==> src/rtl/iir_tap_sequencer.sv <==
// Operand sequencer for a direct-form IIR: streams (coef, history) pairs to a multiplier.
// Define IIR_FEEDBACK_EN to build the feedback (a/y) path; otherwise FIR-only.
module iir_tap_sequencer #(
    parameter int WIDTH     = 32,
    parameter int WIDTH_exp = 8,
    parameter int NB        = 3,
    parameter int NA        = 2,
    localparam int AW       = (NB + NA > 1) ? $clog2(NB + NA) : 1
) (
    input  logic             CLK,
    input  logic             RST,
    input  logic             coef_we,
    input  logic [AW-1:0]    coef_addr,
    input  logic [WIDTH-1:0] coef_data,
    output logic             coef_ack,
    input  logic             x_valid,
    input  logic [WIDTH-1:0] x_data,
    output logic             x_ready,
    input  logic             y_valid,
    input  logic [WIDTH-1:0] y_data,
    output logic [WIDTH-1:0] OP1,
    output logic [WIDTH-1:0] OP2,
    output logic             op_valid,
    input  logic             op_ready,
    output logic             op_fb,
    output logic             op_last,
    output logic             exce_out,
    output logic             busy
);
    localparam int MAXT  = (NB > NA) ? NB : NA;
    localparam int IW    = (MAXT > 1) ? $clog2(MAXT) : 1;
    localparam int DEPTH = 1 << IW;

    // IDLE: await sample | FF: b taps | FB: a taps | WAIT_Y: await accumulator result
    typedef enum logic [1:0] {IDLE, FF, FB, WAIT_Y} state_t;

    state_t           state_q, state_d;
    logic [IW-1:0]    idx_q, idx_d;
    logic [WIDTH-1:0] b_q [DEPTH];
    logic [WIDTH-1:0] x_q [DEPTH];
    logic             coef_ack_q;
    logic             x_accept;
    logic             coef_hit;
    logic             pair_acc;

    assign x_ready  = (state_q == IDLE);
    assign x_accept = x_ready && x_valid;
    assign pair_acc = op_valid && op_ready;
    assign busy     = (state_q != IDLE);
    assign coef_ack = coef_ack_q;

`ifdef IIR_FEEDBACK_EN
    logic [WIDTH-1:0] a_q [DEPTH];
    logic [WIDTH-1:0] y_q [DEPTH];
    assign coef_hit = x_ready && coef_we && (int'(coef_addr) < NB + NA);
`else
    logic unused_y;
    assign unused_y = ^{y_valid, y_data};
    assign coef_hit = x_ready && coef_we && (int'(coef_addr) < NB);
`endif

    always_comb begin
        state_d = state_q;
        idx_d   = idx_q;
        case (state_q)
            IDLE: begin
                if (x_accept) begin
                    state_d = FF;
                    idx_d   = '0;
                end
            end
            FF: begin
                if (pair_acc) begin
                    if (idx_q == IW'(NB - 1)) begin
                        idx_d = '0;
`ifdef IIR_FEEDBACK_EN
                        state_d = FB;
`else
                        state_d = IDLE;
`endif
                    end else begin
                        idx_d = idx_q + 1'b1;
                    end
                end
            end
`ifdef IIR_FEEDBACK_EN
            FB: begin
                if (pair_acc) begin
                    if (idx_q == IW'(NA - 1)) begin
                        idx_d   = '0;
                        state_d = WAIT_Y;
                    end else begin
                        idx_d = idx_q + 1'b1;
                    end
                end
            end
            WAIT_Y: begin
                if (y_valid) state_d = IDLE;
            end
`endif
            default: state_d = IDLE;
        endcase
    end

    always_comb begin
        op_valid = 1'b0;
        OP1      = '0;
        OP2      = '0;
        op_fb    = 1'b0;
        op_last  = 1'b0;
        case (state_q)
            FF: begin
                op_valid = 1'b1;
                OP1      = b_q[idx_q];
                OP2      = x_q[idx_q];
`ifndef IIR_FEEDBACK_EN
                op_last  = (idx_q == IW'(NB - 1));
`endif
            end
`ifdef IIR_FEEDBACK_EN
            FB: begin
                op_valid = 1'b1;
                OP1      = a_q[idx_q];
                OP2      = y_q[idx_q];
                op_fb    = 1'b1;
                op_last  = (idx_q == IW'(NA - 1));
            end
`endif
            default: ;
        endcase
    end

    // Infinity/NaN on either operand is flagged to the multiplier
    assign exce_out = op_valid && ((&OP1[WIDTH-2 -: WIDTH_exp]) || (&OP2[WIDTH-2 -: WIDTH_exp]));

    always_ff @(posedge CLK) begin
        if (RST) begin
            state_q    <= IDLE;
            idx_q      <= '0;
            coef_ack_q <= 1'b0;
            for (int k = 0; k < DEPTH; k++) begin
                b_q[k] <= '0;
                x_q[k] <= '0;
`ifdef IIR_FEEDBACK_EN
                a_q[k] <= '0;
                y_q[k] <= '0;
`endif
            end
        end else begin
            state_q    <= state_d;
            idx_q      <= idx_d;
            coef_ack_q <= coef_hit;
            for (int k = 0; k < NB; k++) begin
                if (coef_hit && int'(coef_addr) == k) b_q[k] <= coef_data;
            end
`ifdef IIR_FEEDBACK_EN
            for (int k = 0; k < NA; k++) begin
                if (coef_hit && int'(coef_addr) == NB + k) a_q[k] <= coef_data;
            end
            if (state_q == WAIT_Y && y_valid) begin
                y_q[0] <= y_data;
                for (int k = 1; k < NA; k++) y_q[k] <= y_q[k-1];
            end
`endif
            if (x_accept) begin
                x_q[0] <= x_data;
                for (int k = 1; k < NB; k++) x_q[k] <= x_q[k-1];
            end
        end
    end

endmodule

==> config.mk <==
export PLATFORM = asap7
export DESIGN_NAME = iir_tap_sequencer
export DESIGN_NICKNAME = d
export VERILOG_FILES = /design/src/rtl/iir_tap_sequencer.sv
export SDC_FILE = /design/constraint.sdc
export NUM_CORES = 1
export LEC_CHECK = 0
export BUFFER_PORTS_ARGS = -buffer_cell BUFx2_ASAP7_75t_R
export CAP_MARGIN = 5
export CORE_AREA = 1 1 16.8 17
export CORNER = BC
export DETAILED_ROUTE_END_ITERATION = 10
export DIE_AREA = 0 0 17.8 18
export GPL_TIMING_DRIVEN = 0
export PLACE_DENSITY = 0.78
export SYNTH_ARGS = -nofsm -noshare
export SYNTH_HDL_FRONTEND = slang
export SYNTH_SLANG_ARGS = --single-unit
==> constraint.sdc <==
# times in ps, capacitances in fF
create_clock -name CLK -period 510 [get_ports CLK]
set_input_delay 102 -clock CLK [delete_from_list [all_inputs] [get_ports CLK]]
set_output_delay 102 -clock CLK [all_outputs]
set_load 5 [all_outputs]
==> metrics, run 1 <==
status=completed; DIE HEIGHT=18 µm; largest family of logic cells by synthesized area=compound AO/OA/AOI/OAI gates; LEAKAGE=100.4 nW; worst path required time=408 ps; TritonCTS Buffers=17; remaining global-route overflow=0; fraction of layout cells with a size suffix above 1=0.4244; CTS clock-pin slew for the worst setup and hold paths=16 ps; Core Footprint=246.9 µm²; r2r endpoint=b_q[2][18]; CTS root buffer=BUFx4; Die ar.=320.4 µm²; Synth async-reset ratio=0; Worst Tran Pin Value=57.86 ps; # placed instances=1262; # rows=58; Place WS=195.7 ps; maximum net fanout on the critical path=10; Hold Crit Class=flop to flop; Post-CTS Hold Buffers=0; PortBufs=140; CTS H-tree lvls=4; FF/Latch Area=57.74 µm²; adder-cell area share of the yosys netlist=0; Routability Congestion=0.5530; largest net degree at the start of global routing=21; first-pass GRT wire length=4443 µm; Detailed Routing Iterations Pass 1=3; GRT Total Usage=0.1080; syn nets=1111; routed len/inst=2.223 µm; worst path arrival time=285 ps; final setup fails=0; clk sinks=198; via count=9710; number of synthesized register bits=198; Fin Setup TNS=0 ps; Slew headroom=0.8192; FILL cells=1361; YS warnings=1; layout net count=1270; Peak Freq=2584 MHz; top-area cell type share of the netlist area=0.4304; Reg2Reg Setup Slack=312 ps; initial cell density of the core=0.5432; endpoint class of the critical path=output port; drt via density=7.504; Post-synth top flop=DFFHQNx1; hold depth=2; reg2reg path depth=7; Avg Inst Size Synth=0.1333 µm²; IO Count=176; Hold Vio Cnt, Final=0; CTS tree=done; cell with the most instances after synthesis=DFFHQNx1; vias in the first global route=8870; Antenna diodes=0; Yosys top cell by area=DFFHQNx1; area of the multi-input gates=63.57 µm²; Post-Synthesis Cell Area=134.1 µm²; Synth area leaders=DFFHQNx1 43%, OA21x2 12%, AO22x1 9.4%; worst-skew pair later-pin latency=65 ps; xor-xnor portion of the synthesized cell area=0; Cell Pwr Density=8293 nW/µm²; crit share post-route=0.7587; # resized after CTS=0; DP HPWL=2072 µm; top cells by count, synth=198 x DFFHQNx1, 157 x OA21x2, 107 x INVx1; max capacitance violation total=0; Simple-Gate Fraction of Synth Area=0.1155; Reg2Reg Launch Point=state_q[0]; Die Wd=17.80 µm; Worst Setup EP=OP1[16]; Post-Syn Instances=1006; WL final=2877 µm; final worst slack=123.1 ps; Area Overhead vs Synth=15.16%; Pins Over Slew Limit=0; Detailed Route Iter0 Violations=101; synth unique cells=22; post-layout util=0.6256; post-CTS setup buffer count=0; CP Class=flop to output port; ANT nets after route=0; final clock skew=6.151 ps; compound-cell area share of the yosys netlist=0.3584; CP Launch Type=flop; RSZ-0062 raised after global routing=no; Layout Cells excl Fill=1294; post-synthesis sequential area ratio=0.4304; CTS max path bufs=2; peak supply drop=3547 µV; clock period minus worst slack=386.9 ps; DRC errors left=0
report_power, final:
part	switching (mW)	internal [mW]
Clock	0.262	0.227
Sequential	0.0120	0.611
Combinational	0.0897	0.0791
Total	0.364	0.917
registers in the layout (all words and copies together), names as in the netlist, named ones only:
signal,count
b_q,96
x_q,96
coef_ack,1
idx_q,2
state_q,1
logic make-up (layout without fill, tap and decap cells):
kind of cell,Yosys count,in the layout
buf+inv,204,376
compound gates,427,427
flops,198,198
simple gates,176,176
other cells,1,1
how the worst min path moves through the flow:
stage	from	end	slack (ps)
6_report	x_q[1][27]	x_q[2][27]	41
5_1_grt	x_data[16]	x_q[0][16]	41
4_1_cts	x_q[1][27]	x_q[2][27]	43
3_5_place_dp	x_q[1][29]	x_q[2][29]	45
3_3_place_gp	x_q[1][27]	x_q[2][27]	45
2_1_floorplan	x_q[1][23]	x_q[2][23]	43
through the flow:
step	area (µm²)	hold WS, ps	power (mW)
after floorplan	134.1	43.48	0.7713
after global placement	147.7	44.74	0.8114
after detailed placement	147.7	44.67	0.8121
after CTS	154.5	42.85	1.282
after global routing	154.5	41.35	1.306
final	154.5	41.31	1.281
cell usage in the layout, fill, tap and decap left out, types with 2 or more instances in the layout:
cell type       n
BUFx3          11
OAI21x1       102
INVx3           2
OA22x2          4
INVx5           2
BUFx10         16
DFFHQNx1      198
OR3x1          33
BUFx2         214
AND3x1         36
INVx8           2
AND2x2         40
AND4x1          4
OA21x2        157
AO21x1         33
NOR2x1         29
AO22x1         96
AO32x1          2
NAND2x1        32
INVx1         107
OA211x2        30
BUFx6f         12
AOI21x1         3
CKINVDCx8       2
CKINVDCx5p33    2
metal layers:
layer,share of wire,track usage,wire (µm)
M3,0.49,0.2175,1396
M5,0.027,0.02527,77
M4,0.11,0.02889,306
M7,0,0,0
M6,0,0,0
M2,0.38,0.2550,1097
area by class of cell:
type / instances / area share
inverter: 107 / 0.03030
timing repair buffer: 140 / 0.06607
sequential: 198 / 0.3738
tap: 116 / 0.02190
tie: 1 / 0.0002832
multi-input combinational: 603 / 0.4115
clock inverter: 14 / 0.02039
buffer: 97 / 0.05248
clock buffer: 18 / 0.02331
critical path: stages, from the launching register on:
cell	delay, ps
DFFHQNx1	45
INVx1	27
BUFx2	32
BUFx2	31
BUFx2	29
OA21x2	22
NOR2x1	7
BUFx2	21
Power figures use the tool's default switching activity.
==> run 2: changes to the inputs <==
==> constraint.sdc (replaced) <==
# times in ps, capacitances in fF
create_clock -name CLK -period 360 [get_ports CLK]
set_input_delay 72 -clock CLK [delete_from_list [all_inputs] [get_ports CLK]]
set_output_delay 72 -clock CLK [all_outputs]
set_load 5 [all_outputs]
==> run 2 against run 1 <==
- flip-flop and latch count unchanged
- first-iteration DRC count is 2.0% higher
- clock-buffer cell count unchanged
- sequential share of layout area about the same
- clock power is 42% higher
- cell area about the same
- register-to-register slack worse by 150 ps
- worst hold slack worse by 26 ps
- via count up 0.15%
- worst setup slack got worse by 110 ps
- non-clock buffer count stayed put
==> metrics, run 2 (synthesis gave the netlist of run 1 again) <==
status=completed; fraction of layout cells with a size suffix above 1=0.4261 (+0.001698); hold depth=2 (unchanged); TritonCTS Buffers=17 (unchanged); remaining global-route overflow=0 (unchanged); largest net degree at the start of global routing=21 (unchanged); Post-CTS Hold Buffers=0 (unchanged); worst path required time=288 ps (-120 ps); Reg2Reg Setup Slack=161 ps (-151 ps); clk sinks=198 (unchanged); cell depth of the worst setup path=7 (unchanged); Die ar.=320.4 µm² (unchanged); layout net count=1270 (unchanged); FF/Latch Area=57.74 µm² (unchanged); Cell Pwr Density=11750 nW/µm² (+42%); FILL cells=1361 (unchanged); clock period minus worst slack=346.6 ps; r2r endpoint=b_q[2][18]; final clock skew=7.130 ps (+0.9787 ps); routed len/inst=2.226 µm (+0.10%); CP Class=flop to output port; vias in the first global route=8870 (unchanged); CTS clock-pin slew for the worst setup and hold paths=17 ps (+2 ps); commonest non-fill, non-tap cell in the layout=BUFx2; commonest cells after routing, fill and taps aside=213 x BUFx2, 198 x DFFHQNx1, 157 x OA21x2; worst-path cell chain=INVx2, BUFx2, BUFx2, BUFx2, OA21x2, NOR2x1, BUFx2; Pins Over Slew Limit=0 (unchanged); largest registers=b_q (96), x_q (96), idx_q (2); worst path arrival time=275 ps (-10 ps); CTS tree=done; wl on M2=1097 µm (unchanged); Layout Cells excl Fill=1294 (unchanged); GRT Total Usage=0.1080 (unchanged); Hold Crit Class=primary input to flop; Core Footprint=246.9 µm² (unchanged); Worst path slowest cell=DFFHQNx1; # rows=58 (unchanged); Slew headroom=0.8410 (+0.02178); endpoint class of the critical path=output port; PortBufs=140 (unchanged); NetSw=0.5159 mW (+42%); Worst path max stage delay=47 ps (+2 ps); max capacitance violation total=0 (unchanged); CTS root buffer=BUFx4; Worst Hold Path EP=x_q[0][25]; RSZ-0062 raised after global routing=no; Power Internal=1.299 mW (+42%); Reg power frac=0.486 (about the same); routed wl M4=300 µm (-2.0%); combinational power share=0.132 (about the same); LEAKAGE=100.5 nW (about the same); Routability Congestion=0.5530 (unchanged); Detailed Routing Iterations Pass 1=4 (+1); CTS max path bufs=2 (unchanged); initial cell density of the core=0.5432 (unchanged); # placed instances=1262 (unchanged); drt via density=7.515 (+0.15%); Detailed Route Iter0 Violations=103 (+2.0%); WL final=2880 µm (+0.10%); reg2reg path depth=7 (unchanged); final setup fails=0 (unchanged); IO Count=176 (unchanged); DRC errors left=0 (unchanged); hold_sp=x_data[25]; CP Launch Type=flop; Buf+Inv Stages, Crit Path=5 (unchanged); peak supply drop=5024 µV (+42%); clock network power share=0.382 (about the same); Reg2Reg Launch Point=state_q[0]; ANT nets after route=0 (unchanged); via count=9725 (+0.15%); CTS H-tree lvls=4 (unchanged); Peak Freq=2885 MHz; Worst Tran Pin Value=50.89 ps (-6.970 ps); post-layout util=0.6258 (about the same); most frequent CP cell=BUFx2; area of the multi-input gates=63.57 µm² (unchanged); crit share post-route=0.9628; first-pass GRT wire length=4443 µm (unchanged); DP HPWL=2072 µm (unchanged); Hold Vio Cnt, Final=0 (unchanged); worst-skew pair later-pin latency=66 ps (about the same); Sw Share=0.2842 (about the same); Die Wd=17.80 µm (unchanged); overall power=1.815 mW (+42%); wire length on M3=1404 µm (+0.57%); cell family with most CP delay=buffers and inverters; Fin Setup TNS=0 ps (unchanged); maximum net fanout on the critical path=10 (unchanged); Area Overhead vs Synth=15.20% (about the same); DIE HEIGHT=18 µm (unchanged); Antenna diodes=0 (unchanged)
-- run 2: worst max-delay path by stage --
| stage | startpoint | to |
|---|---|---|
| 3_5_place_dp | flop | exce_out |
| 4_1_cts | flop | exce_out |
| 5_1_grt | flop | OP1[16] |
| 2_1_floorplan | state_q[0] | exce_out |
| 6_report | flop | OP1[16] |
| 3_3_place_gp | flop | exce_out |
-- run 2: through the flow --
stage	worst slack, ps	hold slack (ps)	cell area (µm²)
finish	13.39	14.94	154.5
CTS	4.508	13.42	154.5
global route	3.826	11.35	154.5
global placement	76.50	44.74	147.7
detailed placement	75.69	44.67	147.7
floorplan	95.06	43.48	134.1
-- run 2: worst register-to-register path, delay by kind of cell (launching register included) --
kind / cells / stage delay (ps)
flops: 1 / 43
simple gates: 2 / 64
compound gates: 2 / 30
buf+inv: 3 / 52
-- run 2: cell type report --
type / instances / share of cell area
Inverter: 107 / 0.03048
Multi-Input combinational cell: 603 / 0.4114
Tie cell: 1 / 0.0002831
Buffer: 97 / 0.05256
Timing Repair Buffer: 140 / 0.06605
Clock buffer: 18 / 0.02331
Sequential cell: 198 / 0.3737
Clock inverter: 14 / 0.02038
Tap cell: 116 / 0.02189
-- run 2: per-layer routing --
| metal | track usage | vias to the layer above | part of all wire |
|---|---|---|---|
| M5 | 0.02527 | 0 | 0.027 |
| M1 | - | 3784 | - |
| M4 | 0.02889 | 101 | 0.10 |
| M7 | 0 | - | 0 |
| M3 | 0.2175 | 597 | 0.49 |
| M2 | 0.2550 | 5243 | 0.38 |
| M6 | 0 | 0 | 0 |
-- run 2: power by group through the flow --
| stage | clock (mW) | combinational, mW | sequential [mW] |
|---|---|---|---|
| 6_report | 0.694 | 0.239 | 0.882 |
| 5_1_grt | 0.717 | 0.250 | 0.883 |
| 4_1_cts | 0.693 | 0.240 | 0.884 |
| 3_5_place_dp | 0 | 0.239 | 0.912 |
| 3_3_place_gp | 0 | 0.238 | 0.911 |
| 2_1_floorplan | 0 | 0.182 | 0.911 |
-- run 2: timing repair --
item / 4_1_cts / 5_1_grt
setup buffers: 0 / 0
resized for setup: 0 / 3
endpoints found under the setup margin: 0 / 11
==> run 3: changes to the inputs <==
--- a/config.mk
+++ b/config.mk
@@ -9,6 +9,7 @@
 export CAP_MARGIN = 5
 export CORE_AREA = 1 1 16.8 17
 export CORNER = BC
+export CTS_BUF_LIST = BUFx8_ASAP7_75t_R
 export DETAILED_ROUTE_END_ITERATION = 10
 export DIE_AREA = 0 0 17.8 18
 export GPL_TIMING_DRIVEN = 0
==> run 3 against run 2 <==
- cell count unchanged
- sequential power about the same
- fmax increased by 1.3%
- cell area decreased by 0.40%
- largest power group unchanged
- highest routed layer unchanged
==> metrics, run 3 (synthesis gave the netlist of run 1 again) <==
remaining global-route overflow=0 (unchanged); Pins Over Slew Limit=0 (unchanged); PortBufs=140 (unchanged); Worst path slowest cell=DFFHQNx1; Area Overhead vs Synth=14.74%; reg2reg path depth=7 (unchanged); Detailed Routing Iterations Pass 1=4 (unchanged); IO Count=176 (unchanged); drt via density=7.526 (+0.14%); initial cell density of the core=0.5432 (unchanged); LEAKAGE=99.56 nW (-0.89%); Peak Freq=2923 MHz (+1.3%); Die ar.=320.4 µm² (unchanged); RSZ-0062 raised after global routing=no; commonest non-fill, non-tap cell in the layout=BUFx2; CTS H-tree lvls=4 (unchanged); clk sinks=198 (unchanged); # rows=58 (unchanged); CTS clock-pin slew for the worst setup and hold paths=17 ps (about the same); CP Class=flop to output port; Post-CTS Hold Buffers=0 (unchanged); endpoint class of the critical path=output port; Antenna diodes=0 (unchanged); worst path required time=288 ps (about the same); Die Wd=17.80 µm (unchanged); hold_sp=coef_addr[1]; commonest cells after routing, fill and taps aside=214 x BUFx2, 198 x DFFHQNx1, 157 x OA21x2; crit share post-route=0.9503 (-0.01248); DIE HEIGHT=18 µm (unchanged); DP HPWL=2072 µm (unchanged); # resized after CTS=0 (unchanged); Worst Tran Pin Value=57.47 ps (+6.579 ps); Core Footprint=246.9 µm² (unchanged); DRC errors left=0 (unchanged); status=completed; clock period minus worst slack=342.1 ps (-4.492 ps); max capacitance violation total=0 (unchanged); Hold Vio Cnt, Final=0 (unchanged); final setup fails=0 (unchanged); Worst path max stage delay=45 ps (-2 ps); TritonCTS Buffers=17 (unchanged); Reg2Reg Launch Point=state_q[0]; first-pass GRT wire length=4437 µm (-0.14%); ANT nets after route=0 (unchanged); Slew headroom=0.8204 (-0.02056); vias in the first global route=8880 (+0.11%); Fin Setup TNS=0 ps (unchanged); CTS tree=done; Routability Congestion=0.5530 (unchanged); layout net count=1270 (unchanged); CTS root buffer=BUFx8; largest net degree at the start of global routing=21 (unchanged); Cell Pwr Density=11290 nW/µm² (-3.9%); worst path arrival time=270 ps (-4 ps); post-layout util=0.6233 (-0.002480); WL final=2875 µm (-0.17%); hold depth=2 (unchanged); fraction of layout cells with a size suffix above 1=0.4244 (-0.001698); post-CTS setup buffer count=0 (unchanged); worst-skew pair later-pin latency=50 ps (-16 ps); CTS max path bufs=2 (unchanged); GRT Total Usage=0.1075 (-0.0004720); Detailed Route Iter0 Violations=119 (+16%); CP Launch Type=flop; worst-path cell chain=INVx1, BUFx2, BUFx2, BUFx2, OA21x2, NOR2x1, BUFx2; routed len/inst=2.222 µm (-0.17%); Hold Crit Class=primary input to flop; final clock skew=4.602 ps (-2.528 ps); most frequent CP cell=BUFx2; via count=9739 (+0.14%); maximum net fanout on the critical path=10 (unchanged); peak supply drop=4618 µV (-8.1%); largest registers=b_q (96), x_q (96), idx_q (2)
run 3: cell types whose count changed in the layout (fill, tap and decap cells not counted), sizes merged:
cell  before  now
INV      114  115
BUF      255  254
run 3: path summary, 6_finish.rpt:
path,slack [ps],end
setup reg to reg,162,b_q[2][20]
hold / removal,28,coef_ack
setup / recovery,18,OP1[20]
hold reg to reg,42,x_q[2][27]
run 3: layout make-up:
| type | count | area [µm²] |
|---|---|---|
| buffer | 97 | 8.106 |
| clock buffer | 17 | 2.974 |
| clock inverter | 15 | 3.208 |
| fill | 1373 | 93.02 |
| inverter | 107 | 4.680 |
| multi-input combinational | 603 | 63.57 |
| sequential | 198 | 57.74 |
| tap | 116 | 3.383 |
| tie | 1 | 0.04374 |
| timing repair buffer | 140 | 10.21 |
run 3: per-layer routing:
layer | routed length (µm) | up-vias | track usage
M3 | 1397 | 579 | 0.2171
M4 | 303 | 100 | 0.02695
M2 | 1092 | 5276 | 0.2539
M1 | - | 3784 | -
M5 | 82 | 0 | 0.02640
M6 | 0 | 0 | 0
M7 | 0 | - | 0
run 3: metrics by stage:
stage | hold slack [ps] | power [mW] | setup WS [ps] | cells | instance area (µm²)
2_1_floorplan | 43.48 | 1.093 | 95.06 | 1006 | 134.1
5_1_grt | 25.53 | 1.771 | 7.567 | 1294 | 153.9
3_3_place_gp | 44.74 | 1.149 | 76.50 | 1262 | 147.7
3_5_place_dp | 44.67 | 1.150 | 75.69 | 1262 | 147.7
6_report | 28.38 | 1.737 | 17.88 | 1294 | 153.9
4_1_cts | 25.93 | 1.739 | 15.95 | 1294 | 153.9
run 3: power by group:
| part | leakage (nW) | internal [mW] | switching [mW] |
|---|---|---|---|
| sequential | 32.5 | 0.864 | 0.0170 |
| clock | 4.15 | 0.256 | 0.361 |
| combinational | 62.9 | 0.112 | 0.127 |
| total | 99.6 | 1.23 | 0.505 |
run 3: critical path: cells and delay by family, from the launching register on:
kind,cells,cell delay (ps)
buf+inv,5,140
flops,1,45
compound gates,1,23
simple gates,1,7
